===== config.mk =====
export PLATFORM = ihp-sg13g2
export DESIGN_NAME = banner_sprite
export DESIGN_NICKNAME = d
export VERILOG_FILES = /design/src/rtl/banner_sprite.sv
export SDC_FILE = /design/constraint.sdc
export NUM_CORES = 1
export LEC_CHECK = 0
export BUFFER_PORTS_ARGS = -buffer_cell sg13g2_buf_2
export CORE_MARGIN = 24
export CORE_UTILIZATION = 48
export DETAILED_ROUTE_END_ITERATION = 7
export PLACE_DENSITY = 0.71
export SLEW_MARGIN = 5
export SYNTH_ARGS = -nofsm -noshare
export SYNTH_HDL_FRONTEND = slang
export SYNTH_SLANG_ARGS = --single-unit
export TNS_END_PERCENT = 10

===== constraint.sdc =====
create_clock -name pixel_clk_in -period 2.23 [get_ports pixel_clk_in]
set_clock_uncertainty 0.1 [all_clocks]
set_input_delay 0.1115 -clock pixel_clk_in [delete_from_list [all_inputs] [get_ports pixel_clk_in]]
set_output_delay 0.1115 -clock pixel_clk_in [all_outputs]
set_load 0.1 [all_outputs]

===== src/rtl/banner_sprite.sv =====
// Scaled, animated, blinking sprite overlay: raster position -> image ROM -> palette ROM -> RGB,
// with a fixed 5-cycle pixel pipeline and all placement/mode inputs shadowed at frame_tick_in.
module banner_sprite #(
    parameter int WIDTH           = 73,
    parameter int HEIGHT          = 9,
    parameter int NUM_FRAMES      = 4,
    parameter int SCALE_LOG2      = 2,
    parameter int FRAME_HOLD      = 8,
    parameter int BLINK_PERIOD    = 30,
    parameter int TRANSPARENT_IDX = 0
) (
    input  logic        pixel_clk_in,
    input  logic        rst_in,
    input  logic [10:0] hcount_in,
    input  logic [9:0]  vcount_in,
    input  logic [10:0] x_in,
    input  logic [9:0]  y_in,
    input  logic        frame_tick_in,
    input  logic        show_in,
    input  logic        blink_en_in,
    input  logic        anim_en_in,
    output logic [7:0]  red_out,
    output logic [7:0]  green_out,
    output logic [7:0]  blue_out,
    output logic        opaque_out,
    output logic [1:0]  state_out      // debug: 0 HIDDEN, 1 SOLID, 2 BLINK_ON, 3 BLINK_OFF
);
    localparam int BOX_W    = WIDTH << SCALE_LOG2;
    localparam int BOX_H    = HEIGHT << SCALE_LOG2;
    localparam int FRAME_SZ = WIDTH * HEIGHT;
    localparam int AW       = $clog2(NUM_FRAMES * FRAME_SZ);
    localparam int FW       = (NUM_FRAMES > 1) ? $clog2(NUM_FRAMES) : 1;
    localparam int HW       = (FRAME_HOLD > 1) ? $clog2(FRAME_HOLD) : 1;
    localparam int BW       = (BLINK_PERIOD > 1) ? $clog2(BLINK_PERIOD) : 1;

    typedef enum logic [1:0] {HIDDEN, SOLID, BLINK_ON, BLINK_OFF} state_t;

    state_t          state_q, state_d;
    logic [BW-1:0]   blink_cnt_q, blink_cnt_d;
    logic [FW-1:0]   frame_q, frame_d;
    logic [HW-1:0]   hold_q, hold_d;
    logic [10:0]     x_q;
    logic [9:0]      y_q;
    logic            show_q, blink_q, anim_q;

    logic [11:0]     h12, v12, x12, y12, dh, dv;
    logic            in_box, qual_d;
    logic [AW-1:0]   addr_d, addr_q;
    logic [3:0]      qual_q;
    logic [7:0]      idx_a_q, idx_q, idx_p_q;
    logic [23:0]     rgb_a_q;

    // Procedurally generated image content: palette index is the low byte of the address.
    function automatic logic [7:0] image_rom(input logic [AW-1:0] a);
        return 8'(a);
    endfunction

    function automatic logic [23:0] palette_rom(input logic [7:0] i);
        return {i, ~i, i[3:0], i[7:4]};
    endfunction

    assign state_out = state_q;

    // Mode decisions on a tick use the values being latched on that same tick.
    always_comb begin
        state_d     = state_q;
        blink_cnt_d = blink_cnt_q;
        frame_d     = frame_q;
        hold_d      = hold_q;
        if (frame_tick_in) begin
            if (!show_in) begin
                state_d = HIDDEN;
            end else if (!blink_en_in) begin
                state_d = SOLID;
            end else if (state_q == HIDDEN || state_q == SOLID) begin
                state_d     = BLINK_ON;
                blink_cnt_d = '0;
            end else if (blink_cnt_q == BW'(BLINK_PERIOD - 1)) begin
                state_d     = (state_q == BLINK_ON) ? BLINK_OFF : BLINK_ON;
                blink_cnt_d = '0;
            end else begin
                blink_cnt_d = blink_cnt_q + BW'(1);
            end

            if (state_d == HIDDEN && state_q != HIDDEN) begin
                frame_d = '0;
                hold_d  = '0;
            end else if (anim_en_in) begin
                if (hold_q == HW'(FRAME_HOLD - 1)) begin
                    hold_d  = '0;
                    frame_d = (frame_q == FW'(NUM_FRAMES - 1)) ? '0 : frame_q + FW'(1);
                end else begin
                    hold_d = hold_q + HW'(1);
                end
            end
        end
    end

    always_comb begin
        h12    = {1'b0, hcount_in};
        v12    = {2'b0, vcount_in};
        x12    = {1'b0, x_q};
        y12    = {2'b0, y_q};
        dh     = h12 - x12;
        dv     = v12 - y12;
        in_box = (h12 >= x12) && (h12 < x12 + 12'(BOX_W)) &&
                 (v12 >= y12) && (v12 < y12 + 12'(BOX_H));
        addr_d = AW'(32'(frame_q) * 32'(FRAME_SZ) +
                     32'(dv >> SCALE_LOG2) * 32'(WIDTH) +
                     32'(dh >> SCALE_LOG2));
        qual_d = in_box && (state_q == SOLID || state_q == BLINK_ON);
    end

    always_ff @(posedge pixel_clk_in) begin
        if (rst_in) begin
            state_q     <= HIDDEN;
            blink_cnt_q <= '0;
            frame_q     <= '0;
            hold_q      <= '0;
            x_q         <= '0;
            y_q         <= '0;
            show_q      <= 1'b0;
            blink_q     <= 1'b0;
            anim_q      <= 1'b0;
        end else begin
            state_q     <= state_d;
            blink_cnt_q <= blink_cnt_d;
            frame_q     <= frame_d;
            hold_q      <= hold_d;
            if (frame_tick_in) begin
                x_q     <= x_in;
                y_q     <= y_in;
                show_q  <= show_in;
                blink_q <= blink_en_in;
                anim_q  <= anim_en_in;
            end
        end
    end

    // Stages: address, image ROM (2), palette ROM (1) + masked output register.
    always_ff @(posedge pixel_clk_in) begin
        if (rst_in) begin
            addr_q     <= '0;
            qual_q     <= '0;
            idx_a_q    <= '0;
            idx_q      <= '0;
            idx_p_q    <= '0;
            rgb_a_q    <= '0;
            red_out    <= '0;
            green_out  <= '0;
            blue_out   <= '0;
            opaque_out <= 1'b0;
        end else begin
            addr_q  <= addr_d;
            qual_q  <= {qual_q[2:0], qual_d};
            idx_a_q <= image_rom(addr_q);
            idx_q   <= idx_a_q;
            rgb_a_q <= palette_rom(idx_q);
            idx_p_q <= idx_q;
            if (qual_q[3] && idx_p_q != 8'(TRANSPARENT_IDX)) begin
                {red_out, green_out, blue_out} <= rgb_a_q;
                opaque_out <= 1'b1;
            end else begin
                {red_out, green_out, blue_out} <= '0;
                opaque_out <= 1'b0;
            end
        end
    end

    // Shadow mode bits are kept for visibility of the latched frame configuration.
    logic unused_shadow;
    assign unused_shadow = show_q ^ blink_q ^ anim_q;
endmodule


After elaboration in Yosys (flattened, before gate mapping)

Index checks and enable logic that the tools add are counted.

Bits in registers: 118
Output and inout bits: 27
Word-level logic and storage cells: 72

$mul: 2
Reductions and logical operators: 18
Bitwise logic cells: 2
$add $sub $neg: 9
Equality and inequality tests: 5
$lt $le $gt $ge: 4
Mux-type cells: 16

Operators with widths:

| cell                    | count |
|---|---|
| $mux W2                 | 9 |
| $add A8 B8 Y8           | 2 |
| $add A11 B9 Y12 const B | 1 |
| $lt A11 B12 Y1          | 1 |
| $add A10 B6 Y11 const B | 1 |
| $ge A11 B11 Y1          | 1 |
| $lt A10 B11 Y1          | 1 |
| $sub A10 B10 Y11        | 1 |
| $ge A10 B10 Y1          | 1 |
| $mul A10 B7 Y8 const B  | 1 |
| $mul A2 B10 Y8 const B  | 1 |
| $mux W5                 | 2 |
| $sub A10 B10 Y10        | 1 |
| $mux W3                 | 3 |
| $not A8 Y8              | 1 |
| $reduce_bool A8 Y1      | 1 |
| $logic_and A1 B1 Y1     | 6 |
| $reduce_and A3 Y1       | 2 |
| $reduce_bool A2 Y1      | 3 |
| $add A5 B1 Y5 const B   | 1 |
| $eq A5 B5 Y1 const B    | 1 |
| $eq A2 B2 Y1 const B    | 2 |
| $logic_not A2 Y1        | 2 |
| $add A3 B1 Y3 const B   | 1 |
| other kinds (8)         | 10 |

Depth between registers and ports, before layout

Gate-level depths: netlist of the first run.

Word-level depth: 11
Depth in mapped cells: 18

Worst setup path after synthesis of the first run

No wires, ideal clock.

Path type: flip-flop to flip-flop
Start: register y_q[4]
End: register addr_q[7]
Data arrival time: 2020 ps
Stages on the path, launching flop included: 17
Path slack: -12 ps
Cells stage by stage: dfrbpq_1 nor2b_2 buf_4 a21o_1 buf_2 nor3_1 a221oi_1 and3_1 buf_8 and3_1 xor2_1 nor2_1 a21oi_1 o21ai_1 and2_2 a221oi_1 mux2_1

Word-level cells in the longest chain between the ends: 4

RTL lines:

| element                | RTL line | source |
|---|---|---|
| start, declared        | 43       | `logic [9:0] y_q;` |
| start signal, assigned | 132      | `y_q <= y_in;` |
| $sub A10 B10 Y11       | 105      | `dv = v12 - y12;` |
| $mul A10 B7 Y8         | 109      | `32'(dv >> SCALE_LOG2) * 32'(WIDTH) +` |
| $add A8 B8 Y8          | 108      | `addr_d = AW'(32'(frame_q) * 32'(FRAME_SZ) +` |
| $add A8 B8 Y8          | 109      |  |
| end signal, assigned   | 154      | `addr_q <= addr_d;` |
| end, declared          | 48       | `logic [AW-1:0] addr_d, addr_q;` |

Every way passes these cells.
A chain may end at the register's enable or synchronous reset.

Worst setup path in the final report of the first run

Start: register y_q[1]
End: register addr_q[7]

The elaborated chain is that of the path after synthesis.

==> metrics.log, run 1 <==
INFO  metric slowest_delay = approximately 0.19 ns
INFO  metric cts_made_buffers = 17
INFO  metric synth_largest_type_area_fraction = 42.4%
INFO  metric status = finished, violations left
INFO  metric firstDrtPassIters = 4
INFO  metric route.detailed.wl_per_inst = about 21 um
INFO  metric vdd.ir_drop.worst = just under 4000 uV
INFO  metric grt_antenna_before_repair = 0
INFO  metric ys.flop_type = dfrbpq_1
INFO  metric violations = max-fanout violations, negative setup slack
INFO  metric final-hold-violation-count = 0
INFO  metric grt_pass1_wl = approximately 35000 um
INFO  metric cp_cell_sequence = nand2b_2, buf_1, a21o_1, buf_1, a21oi_2, buf_2, nor2_1, nor3_1, nand4_1, buf_1, nand3_1, nand3_1, nand3b_1, a22oi_1, and2_2, a221oi_1, mux2_1
INFO  metric p_switching = around 1 mW
INFO  metric warnings_synthesis = 1
INFO  metric drt_drc_violations_left = 0
INFO  metric synthesis.area = 0.0109 mm2
INFO  metric pwr-share-clk = approximately 33%
INFO  metric non_filler_instances = 1026
INFO  metric total_power_density_per_cell_area = approximately 360 mW/mm2
INFO  metric worst_setup_hold_path_clk_slew = ~0.030 ns
INFO  metric worst_path_max_delay_cell = nand4_1
INFO  metric detail_route.wirelength = ~21000 um
INFO  metric num_vias = roughly 5.6k
INFO  metric grt_metal3_usage = approximately a tenth
INFO  metric post_synth.cell_area_avg = about 15 um2
INFO  metric syn2layout_area_growth = 27.5%
INFO  metric global_route_usage_over_all_layers = 7.48%
INFO  metric grt_overflow = 0
INFO  metric worstMarginPinSlew = around 0.35 ns
INFO  metric ratio_of_cells_with_drive_above_1_in_the_final_layout = approximately an eighth
INFO  metric initial_utilization = about 50%
INFO  metric core-area = ~0.022 mm2
INFO  metric postLayoutSetupSlackWorst = -0.226 ns
INFO  metric kind_of_end_point_of_the_critical_path = flip-flop
INFO  metric num_antenna_cells = 0
INFO  metric die_height = 199 um
INFO  metric leakage_power_summed_over_all_cells = ~600 nW
INFO  metric p_seq_share = about half
INFO  metric start_kind = flip-flop
INFO  metric synth_cell_types = 39
INFO  metric clock_sink_count = 94
INFO  metric number_of_placement_rows = 39
INFO  metric die_extent_in_x = about 200 um
INFO  metric timing.final.setup_violations = 3
INFO  metric power_switching_share = roughly 20%
INFO  metric avgViaCountPerCell = around 5.5
INFO  metric rsz_0062_raised_after_global_routing = yes
INFO  metric intPower = a little over 4 mW
INFO  metric worst_ep_required_time = ~2.3 ns
INFO  metric htreeDepth = 4
INFO  metric synth.area.top_cells = dfrbpq_1 42%, xnor2_1 6.8%, a21oi_1 5.8%
INFO  metric grt_start_max_net_pins = 17
INFO  metric first_global_vias = roughly 5.5k
INFO  metric place_congestion = around 0.56
INFO  metric grt_most_used_layer = Metal2
INFO  metric final_max_slew_violation_count = 0
INFO  metric ios = between 70 and 80
INFO  metric cts_tree = built
INFO  metric yosys.area.top_type = dfrbpq_1
INFO  metric power.combinational.fraction = 17.4%
INFO  metric synth.yosys.seq_area_share = 42.4%
INFO  metric gr-usage-metal2 = around a fifth
INFO  metric min_path_type = input pin to flip-flop
INFO  metric fanout_violations = 1
INFO  metric reported_max_cap_violation_count = 0
INFO  metric placed_cells = roughly 960
INFO  metric setup_tns = -0.509 ns
INFO  metric synth_most_common_cell = dfrbpq_1
INFO  metric design.die.area = a little under 0.04 mm2
INFO  metric r2r_slack = -0.23 ns
INFO  metric synth_commonest_cells = 94 x dfrbpq_1, 73 x nand2_1, 69 x a21oi_1
INFO  metric finalWorstPathRequiredPeriod = 2.46 ns
INFO  metric tap-cell-count = 0
INFO  metric p_total = between 5 and 6 mW
INFO  metric critical_path_peak_fanout = 7
INFO  metric dp_hpwl = roughly 17000 um
INFO  metric timing_worst_setup_path_type = flip-flop to flip-flop
INFO  metric globalRoutemetal4Util = 0.452%
INFO  metric number_of_nets_at_the_end_of_the_flow = ~1.1k
INFO  metric critical_path.most_common_cell = buf_1
INFO  metric detail-route-antenna-nets = 0
INFO  metric cts_max_path_buffers = 2
INFO  metric clock_root_buffer_master = buf_8
INFO  metric layout_worst_path_cycle_share = 110%
INFO  metric worst_skew_late_latency = ~0.30 ns
INFO  metric slew_headroom = 86.0%
INFO  metric io_buffers = between 70 and 80
INFO  metric worst-endpoint-arrival = 2.53 ns
INFO  metric drt_iter0_drc = between 300 and 400
INFO  metric pre_cts_slack = -0.201 ns
INFO  metric achievable-frequency = 407 MHz
INFO  metric postSynthCellCount = around 740
INFO  metric yosys_register_bits = 94
[power groups by stage]
stage	registers, mW	logic (mW)	clock network (mW)
after floorplan	2.49	0.599	0
after global placement	2.50	0.776	0
after detailed placement	2.50	0.806	0
after CTS	2.48	0.841	1.71
after global routing	2.49	0.963	1.78
final	2.48	0.872	1.67
[critical path, delay by kind of cell (launching register included)]
| family | cells | cell delay (ns) |
|---|---|---|
| simple gates | 8 | 0.87 |
| compound gates | 4 | 0.54 |
| buf+inv | 4 | 0.45 |
| mux | 1 | 0.19 |
| flops | 1 | 0.18 |
[state kept, by name, summed over array words and instances, names as in the netlist, 5 cells and up]
| register | cells |
|---|---|
| x_q | 11 |
| idx_a_q | 8 |
| idx_p_q | 7 |
| rgb_a_q | 9 |
| red_out | 7 |
| idx_q | 8 |
| y_q | 10 |
| green_out | 8 |
| addr_q | 8 |
| blink_cnt_q | 5 |
[routing by layer]
| metal | routed length (um) | part of all wire, % |
|---|---|---|
| Metal5 | 0 | 0 |
| Metal4 | 1210 | 5.7 |
| Metal2 | 11900 | 56 |
| Metal3 | 8220 | 39 |
[timing repair]
action	4_1_cts	5_1_grt
pin swaps	9	12
hold endpoints to repair	25	0
hold buffers	25	0
cloned	0	0
resized for setup	3	6
setup buffers	7	5
endpoints found under the setup margin	4	5
[worst paths after layout]
kind	start	end	cells past startpoint
worst max register to register	y_q[1]	addr_q[7]	17
worst min-delay path	vcount_in[9]	qual_q[0]	4
worst max-delay path	y_q[1]	addr_q[7]	17
worst min register to register	idx_q[6]	rgb_a_q[14]	1
[layout make-up]
class	instances	area, um2
tie	94	682
clock buffer	30	844
clock inverter	2	10.9
multi-input combinational	558	5570
inverter	20	109
sequential	94	4610
timing repair buffer	228	2040
fill	1167	8290
[cells in the final DEF (no fill, tap or decap), types with 16 or more instances in the layout]
| cell | n |
|---|---|
| buf_2 | 84 |
| nand2b_1 | 19 |
| nand3_1 | 26 |
| o21ai_1 | 45 |
| nand2_1 | 73 |
| dfrbpq_1 | 93 |
| nor2_1 | 59 |
| xnor2_1 | 51 |
| tiehi | 94 |
| buf_16 | 16 |
| and2_1 | 29 |
| inv_1 | 22 |
| a21oi_1 | 68 |
| nor2b_1 | 43 |
| nor3_1 | 17 |
| buf_1 | 131 |
| dlygate4sd3_1 | 25 |
[logic make-up (layout without fill, tap and decap cells)]
kind of cell	count (synthesis)	after routing	share of synthesized area [%]
AOI/OAI and AO/OA	155	155	14.4
xor gates and xnor gates	62	62	8.28
buffers and inverters	83	280	6.59
DFF	94	94	42.4
muxes	2	2	0.334
other	1	94	0.0668
and+or+nand+nor	339	339	27.9
[metrics by stage]
stage	utilization [%]	hold slack (ns)	instance area (um2)
after floorplan	-	0.117	11600
after global placement	56.4	0.132	12500
after detailed placement	56.4	0.136	12500
after CTS	62.3	0.00458	13800
after global routing	62.6	0.0345	13900
final	62.6	0.0159	13900
Note: power is estimated with default switching activity, not from simulation.
==> inputs of run 2 (changes only) <==
Settings changed: CORE_UTILIZATION 48 to 54, GPL_TIMING_DRIVEN set to 0, PLACE_DENSITY 0.71 to 0.79, RECOVER_POWER set to 50.
==> run 2 against run 1 <==
  * The run still ends with max-fanout violations, negative setup slack unresolved
  * Utilization up 11 points
  * Hold slack better by 0.014 ns
  * Global-route usage up 1.4 points
==> metrics.log, run 2 (synthesized netlist as in run 1, its figures left out) <==
INFO  metric status = finished, violations left
INFO  metric violations = max-fanout violations, negative setup slack
INFO  metric number_of_nets_at_the_end_of_the_flow = around 1.1k
INFO  metric setup_tns = -1.45 ns
INFO  metric grt_start_max_net_pins = 17
INFO  metric largestRegisters = x_q: 11 flops, y_q: 10 flops, rgb_a_q: 9 flops
INFO  metric vdd.ir_drop.worst = 5720 uV
INFO  metric die_height = approximately 190 um
INFO  metric cts_max_path_buffers = 2
INFO  metric reported_max_cap_violation_count = 0
INFO  metric firstDrtPassIters = 4
INFO  metric cts_tree = built
INFO  metric drt_iter0_drc = between 400 and 500
INFO  metric seq_area = approximately 0.0046 mm2
INFO  metric core-area = 0.0193 mm2
INFO  metric kind_of_end_point_of_the_critical_path = flip-flop
INFO  metric initial_utilization = 56.4%
INFO  metric r2r_slack = -0.37 ns
INFO  metric drt_drc_violations_left = 0
INFO  metric non_filler_instances = about 1.0k
INFO  metric critical_path_peak_fanout = 8
INFO  metric die_extent_in_x = 190 um
INFO  metric dp_hpwl = roughly 17000 um
INFO  metric worst_setup_hold_path_clk_slew = 0.03 ns
INFO  metric grt_pass1_wl = about 37000 um
INFO  metric final_max_slew_violation_count = 0
INFO  metric num_antenna_cells = 0
INFO  metric first_global_vias = 5740
INFO  metric final_cell_mix = 145 x buf_1, 94 x tiehi, 92 x dfrbpq_1, 71 x nand2_1, 67 x a21oi_1
INFO  metric metal3RoutedLength = slightly below 10000 um
INFO  metric ios = 75
INFO  metric grt_antenna_before_repair = 0
INFO  metric fanout_violations = 1
INFO  metric placed_cells = between 900 and 1k
INFO  metric start_kind = flip-flop
INFO  metric whs_endpoint = qual_q[0]
INFO  metric min_path_type = input pin to flip-flop
INFO  metric worst_ep_required_time = around 2.3 ns
INFO  metric achievable-frequency = roughly 380 MHz
INFO  metric htreeDepth = 4
INFO  metric layout.cells.most_common = buf_1
INFO  metric worst_skew_late_latency = 0.30 ns
INFO  metric io_buffers = between 60 and 70
INFO  metric clock_sink_count = between 90 and 100
INFO  metric worst_r2r_startpoint = y_q[1]
INFO  metric fillerInstances = 871
INFO  metric worst-endpoint-arrival = 2.67 ns
INFO  metric worstMarginPinSlew = roughly 0.45 ns
INFO  metric r2r_cells = 21
INFO  metric total_power_density_per_cell_area = ~360 mW/mm2
INFO  metric pre_cts_slack = -0.644 ns
INFO  metric finalWorstPathRequiredPeriod = 2.60 ns
INFO  metric rsz_0062_raised_after_global_routing = yes
INFO  metric timing.final.setup_violations = 6
INFO  metric detailed_routing_wirelength_on_metal2 = between 10000 and 15000 um
INFO  metric clock_root_buffer_master = buf_8
INFO  metric area_used_by_multi_input_combinational_logic = roughly 0.0056 mm2
INFO  metric whs_path_depth = 5
INFO  metric avgViaCountPerCell = between 5 and 6
INFO  metric num_vias = slightly below 6k
INFO  metric route.detailed.wl_per_inst = around 23 um
INFO  metric layout_worst_path_cycle_share = 116%
INFO  metric largest_register = x_q
INFO  metric worst_hold_launch = hcount_in[10]
INFO  metric routed-wl-metal4 = between 1000 and 1500 um
INFO  metric detail-route-antenna-nets = 0
INFO  metric timing_worst_setup_path_type = flip-flop to flip-flop
INFO  metric postLayoutSetupSlackWorst = -0.368 ns
INFO  metric global_route_usage_over_all_layers = slightly below 9%
INFO  metric design.die.area = roughly 0.036 mm2
INFO  metric syn2layout_area_growth = 30.4%
INFO  metric grt_overflow = 0
INFO  metric number_of_placement_rows = 36
INFO  metric largest_reg_flops = 11
INFO  metric leakage_power_summed_over_all_cells = between 400 and 500 nW
INFO  metric final-hold-violation-count = 0
INFO  metric detail_route.wirelength = 23400 um
INFO  metric ratio_of_cells_with_drive_above_1_in_the_final_layout = around an eighth
INFO  metric slew_headroom = around four fifths
INFO  metric cts_made_buffers = 17
INFO  metric critical_path.reg2reg.endpoint = addr_q[7]
INFO  metric place_congestion = 0.531
INFO  metric tap-cell-count = 0
-- run 2: timing repair --
action | CTS | global route
pin swaps | 29 | 18
hold buffers | 25 | 0
resized for setup | 24 | 7
setup buffers | 47 | 14
setup endpoints to repair | 5 | 6
endpoints found under the hold margin | 23 | 0
-- run 2: report_power, final --
group	switching [mW]	internal [mW]	total, mW
Combinational	0.485	0.457	0.943
Sequential	0.0282	2.45	2.48
Clock	0.520	1.14	1.66
-- run 2: worst max-delay path by stage --
stage | from | to | slack (ns) | cells after the start
after CTS | y_q[1] | addr_q[7] | -0.24 | 16
after floorplan | y_q[2] | addr_q[7] | -0.002 | 17
after global placement | y_q[2] | addr_q[7] | -0.26 | 17
after detailed placement | y_q[1] | addr_q[7] | -0.64 | 17
after global routing | y_q[1] | addr_q[7] | -0.51 | 21
final | y_q[1] | addr_q[7] | -0.37 | 21
-- run 2: critical path, stage by stage, from the launching register on --
cell,delay [ns]
dfrbpq_2,0.19
nand2b_2,0.12
buf_1,0.07
a221oi_1,0.14
buf_4,0.14
buf_2,0.07
or2_1,0.09
buf_8,0.09
nand4_1,0.09
and3_1,0.13
buf_8,0.08
buf_8,0.08
and3_1,0.08
xor2_1,0.09
buf_2,0.11
nor2_2,0.11
nor2_1,0.07
a22oi_1,0.12
buf_1,0.09
a21oi_1,0.06
a221oi_1,0.12
mux2_1,0.21
-- run 2: area by class of cell --
| type | count | share of cell area [%] |
|---|---|---|
| inverter | 20 | 0.768 |
| clock buffer | 30 | 5.95 |
| tie | 94 | 4.81 |
| buffer | 62 | 4.29 |
| clock inverter | 2 | 0.0768 |
| timing repair buffer | 176 | 12.1 |
| multi-input combinational | 558 | 39.5 |
| sequential | 94 | 32.5 |
-- run 2: metal layers --
layer	part of all wire [%]	global-route usage [%]
Metal4	4.6	0.221
Metal5	0.017	0
Metal2	54	23.5
Metal3	41	13.0
-- run 2: metrics by stage --
stage / area (um2) / hold WS, ns / utilization, % / total power [mW]
after floorplan: 11600 / 0.117 / - / 3.09
after global placement: 12100 / 0.130 / 63.0 / 3.21
after detailed placement: 12300 / 0.132 / 64.0 / 3.26
after CTS: 14100 / 0.00450 / 73.1 / 5.05
final: 14200 / 0.0298 / 73.6 / 5.08
after global routing: 14200 / 0.0407 / 73.6 / 5.26
==> inputs of run 3 (changes only) <==
Settings changed: CORE_MARGIN 24 to 30.
==> run 3 against run 2 <==
  * The run still ends with max-fanout violations, negative setup slack unresolved
  * Critical endpoint unchanged
  * Non-clock buffer count down 28
  * Maximum frequency rose by 0.61%
  * Sequential power hardly changed
  * Largest cell class unchanged
  * Sequential share of layout area rose by 0.67 points
  * Utilization is 3.4 points lower
  * First-iteration DRC count is 5.1% lower
  * Combinational power fell by 7.6%
  * Final cell count decreased by 2.7%
  * Via count fell by 3.4%
  * Total power fell by 1.2%
  * Die area increased by 13%
==> metrics.log, run 3 (synthesized netlist as in run 1, its figures left out) <==
INFO  metric syn2layout_area_growth = 27.8%
INFO  metric fillerInstances = 954
INFO  metric status = finished, violations left
INFO  metric firstDrtPassIters = 5
INFO  metric min_path_type = input pin to flip-flop
INFO  metric number_of_placement_rows = 37
INFO  metric largest_register = x_q
INFO  metric first_global_vias = ~5.2k
INFO  metric start_kind = flip-flop
INFO  metric worst_ep_required_time = between 2 and 2.5 ns
INFO  metric avgViaCountPerCell = 5.55
INFO  metric violations = max-fanout violations, negative setup slack
INFO  metric detail_route.wirelength = 22100 um
INFO  metric cts_made_buffers = 17
INFO  metric detail-route-antenna-nets = 0
INFO  metric finalWorstPathRequiredPeriod = 2.58 ns
INFO  metric vdd.ir_drop.worst = between 4000 and 5000 uV
INFO  metric timing_worst_setup_path_type = flip-flop to flip-flop
INFO  metric total_power_density_per_cell_area = 361 mW/mm2
INFO  metric rsz_0062_raised_after_global_routing = yes
INFO  metric die_extent_in_x = between 200 and 250 um
INFO  metric grt_antenna_before_repair = 0
INFO  metric postLayoutSetupSlackWorst = -0.352 ns
INFO  metric num_antenna_cells = 0
INFO  metric die_height = 202 um
INFO  metric route.detailed.wl_per_inst = roughly 22 um
INFO  metric dp_hpwl = around 16000 um
INFO  metric design.die.area = approximately 0.041 mm2
INFO  metric worst-endpoint-arrival = between 2 and 3 ns
INFO  metric slew_headroom = just over 80%
INFO  metric grt_overflow = 0
INFO  metric largest_reg_flops = 11
INFO  metric final_core_util = 70.2%
INFO  metric grt_pass1_wl = between 30000 and 40000 um
INFO  metric global_route_usage_over_all_layers = 7.05%
INFO  metric worstMarginPinSlew = between 0.4 and 0.5 ns
INFO  metric p_total = 5.02 mW
INFO  metric cts_tree = built
INFO  metric drt_iter0_drc = around 410
INFO  metric final_cell_mix = 121 x buf_1, 94 x tiehi, 92 x dfrbpq_1, 72 x nand2_1, 67 x a21oi_1
INFO  metric initial_utilization = between 50% and 60%
INFO  metric drt_drc_violations_left = 0
INFO  metric place_congestion = 0.534
INFO  metric core-area = 0.0198 mm2
INFO  metric cts_max_path_buffers = 2
INFO  metric clock_sink_count = 94
INFO  metric worst_setup_hold_path_clk_slew = about 0.030 ns
INFO  metric clock_root_buffer_master = buf_8
INFO  metric reported_max_cap_violation_count = 0
INFO  metric non_filler_instances = between 1k and 1.5k
INFO  metric leakage_power_summed_over_all_cells = between 400 and 500 nW
INFO  metric layout.cells.most_common = buf_1
INFO  metric placed_cells = roughly 920
INFO  metric final-hold-violation-count = 0
INFO  metric htreeDepth = 4
INFO  metric achievable-frequency = approximately 390 MHz
INFO  metric ios = 75
INFO  metric kind_of_end_point_of_the_critical_path = flip-flop
INFO  metric timing.final.setup_violations = 5
INFO  metric number_of_nets_at_the_end_of_the_flow = around 1.0k
INFO  metric layout_worst_path_cycle_share = 116%
INFO  metric critical_path_peak_fanout = 5
INFO  metric io_buffers = 64
INFO  metric worst_skew_late_latency = around 0.3 ns
INFO  metric fanout_violations = 1
INFO  metric pre_cts_slack = -0.693 ns
INFO  metric grt_start_max_net_pins = 17
INFO  metric largestRegisters = x_q: 11 flops, y_q: 10 flops, rgb_a_q: 9 flops
INFO  metric tap-cell-count = 0
INFO  metric final_max_slew_violation_count = 0
INFO  metric num_vias = roughly 5.6k
INFO  metric ratio_of_cells_with_drive_above_1_in_the_final_layout = about 13%
## run 3: cell count changes in the layout (fill, tap and decap cells not counted), sizes merged
| cell | before | now |
|---|---|---|
| buf | 243 | 215 |
## run 3: worst paths after layout
| kind | from | endpoint | slack (ns) | depth (start not counted) |
|---|---|---|---|---|
| max | y_q[1] | addr_q[7] | -0.35 | 17 |
| min | hcount_in[10] | qual_q[0] | 0.02 | 5 |
| max reg2reg | y_q[1] | addr_q[7] | -0.35 | 17 |
| min reg2reg | idx_q[5] | rgb_a_q[13] | 0.13 | 1 |
## run 3: per-stage QoR
step	hold slack, ns	TNS [ns]	instance area (um2)
finish	0.0157	-1.02	13900
global route	0.000395	-1.51	13900
CTS	0.00220	-0.722	13800
detailed placement	0.136	-1.99	12300
global placement	0.131	-0.415	12100
floorplan	0.117	-0.00150	11600
## run 3: final cells by class
class	instances	area (um2)	area share, %
flip-flops and latches	94	4610	33.2
inverters	20	109	0.783
tie cells	94	682	4.91
clock inverters	2	10.9	0.0783
clock buffers	30	844	6.07
plain buffers	62	584	4.20
repair buffers	148	1470	10.5
multi-input cells	558	5590	40.2
## run 3: power by group
part / total [mW] / switching, mW / internal, mW
clock network: 1.68 / 0.534 / 1.14
logic: 0.871 / 0.446 / 0.425
registers: 2.47 / 0.0252 / 2.45
total: 5.02 / 1.01 / 4.01
## run 3: routing by layer
metal | part of all wire (%) | wire length (um) | up-vias | GRT usage, %
Metal1 | - | - | 2985 | -
Metal2 | 55 | 12200 | 2418 | 18.9
Metal3 | 39 | 8590 | 193 | 10.1
Metal4 | 5.7 | 1260 | 0 | 0.265
Metal5 | 0 | 0 | - | 0
## run 3: repair_timing
item,CTS,global route
hold buffers,25,0
setup buffers,22,9
gates resized for setup,18,5
endpoints found under the setup margin,5,5
pin swaps,20,16
hold endpoints to repair,23,0
## run 3: critical path, stage by stage (launching register included)
cell      delay, ns
dfrbpq_2       0.19
nand2b_2       0.12
a221oi_1       0.16
buf_4          0.15
buf_8          0.08
nor2_2         0.04
buf_1          0.11
o21ai_1        0.16
nand3_1        0.20
xor2_1         0.16
nor2_1         0.07
a221oi_1       0.19
buf_2          0.13
a21oi_1        0.08
o21ai_1        0.13
a21oi_1        0.09
a221oi_1       0.13
mux2_1         0.20
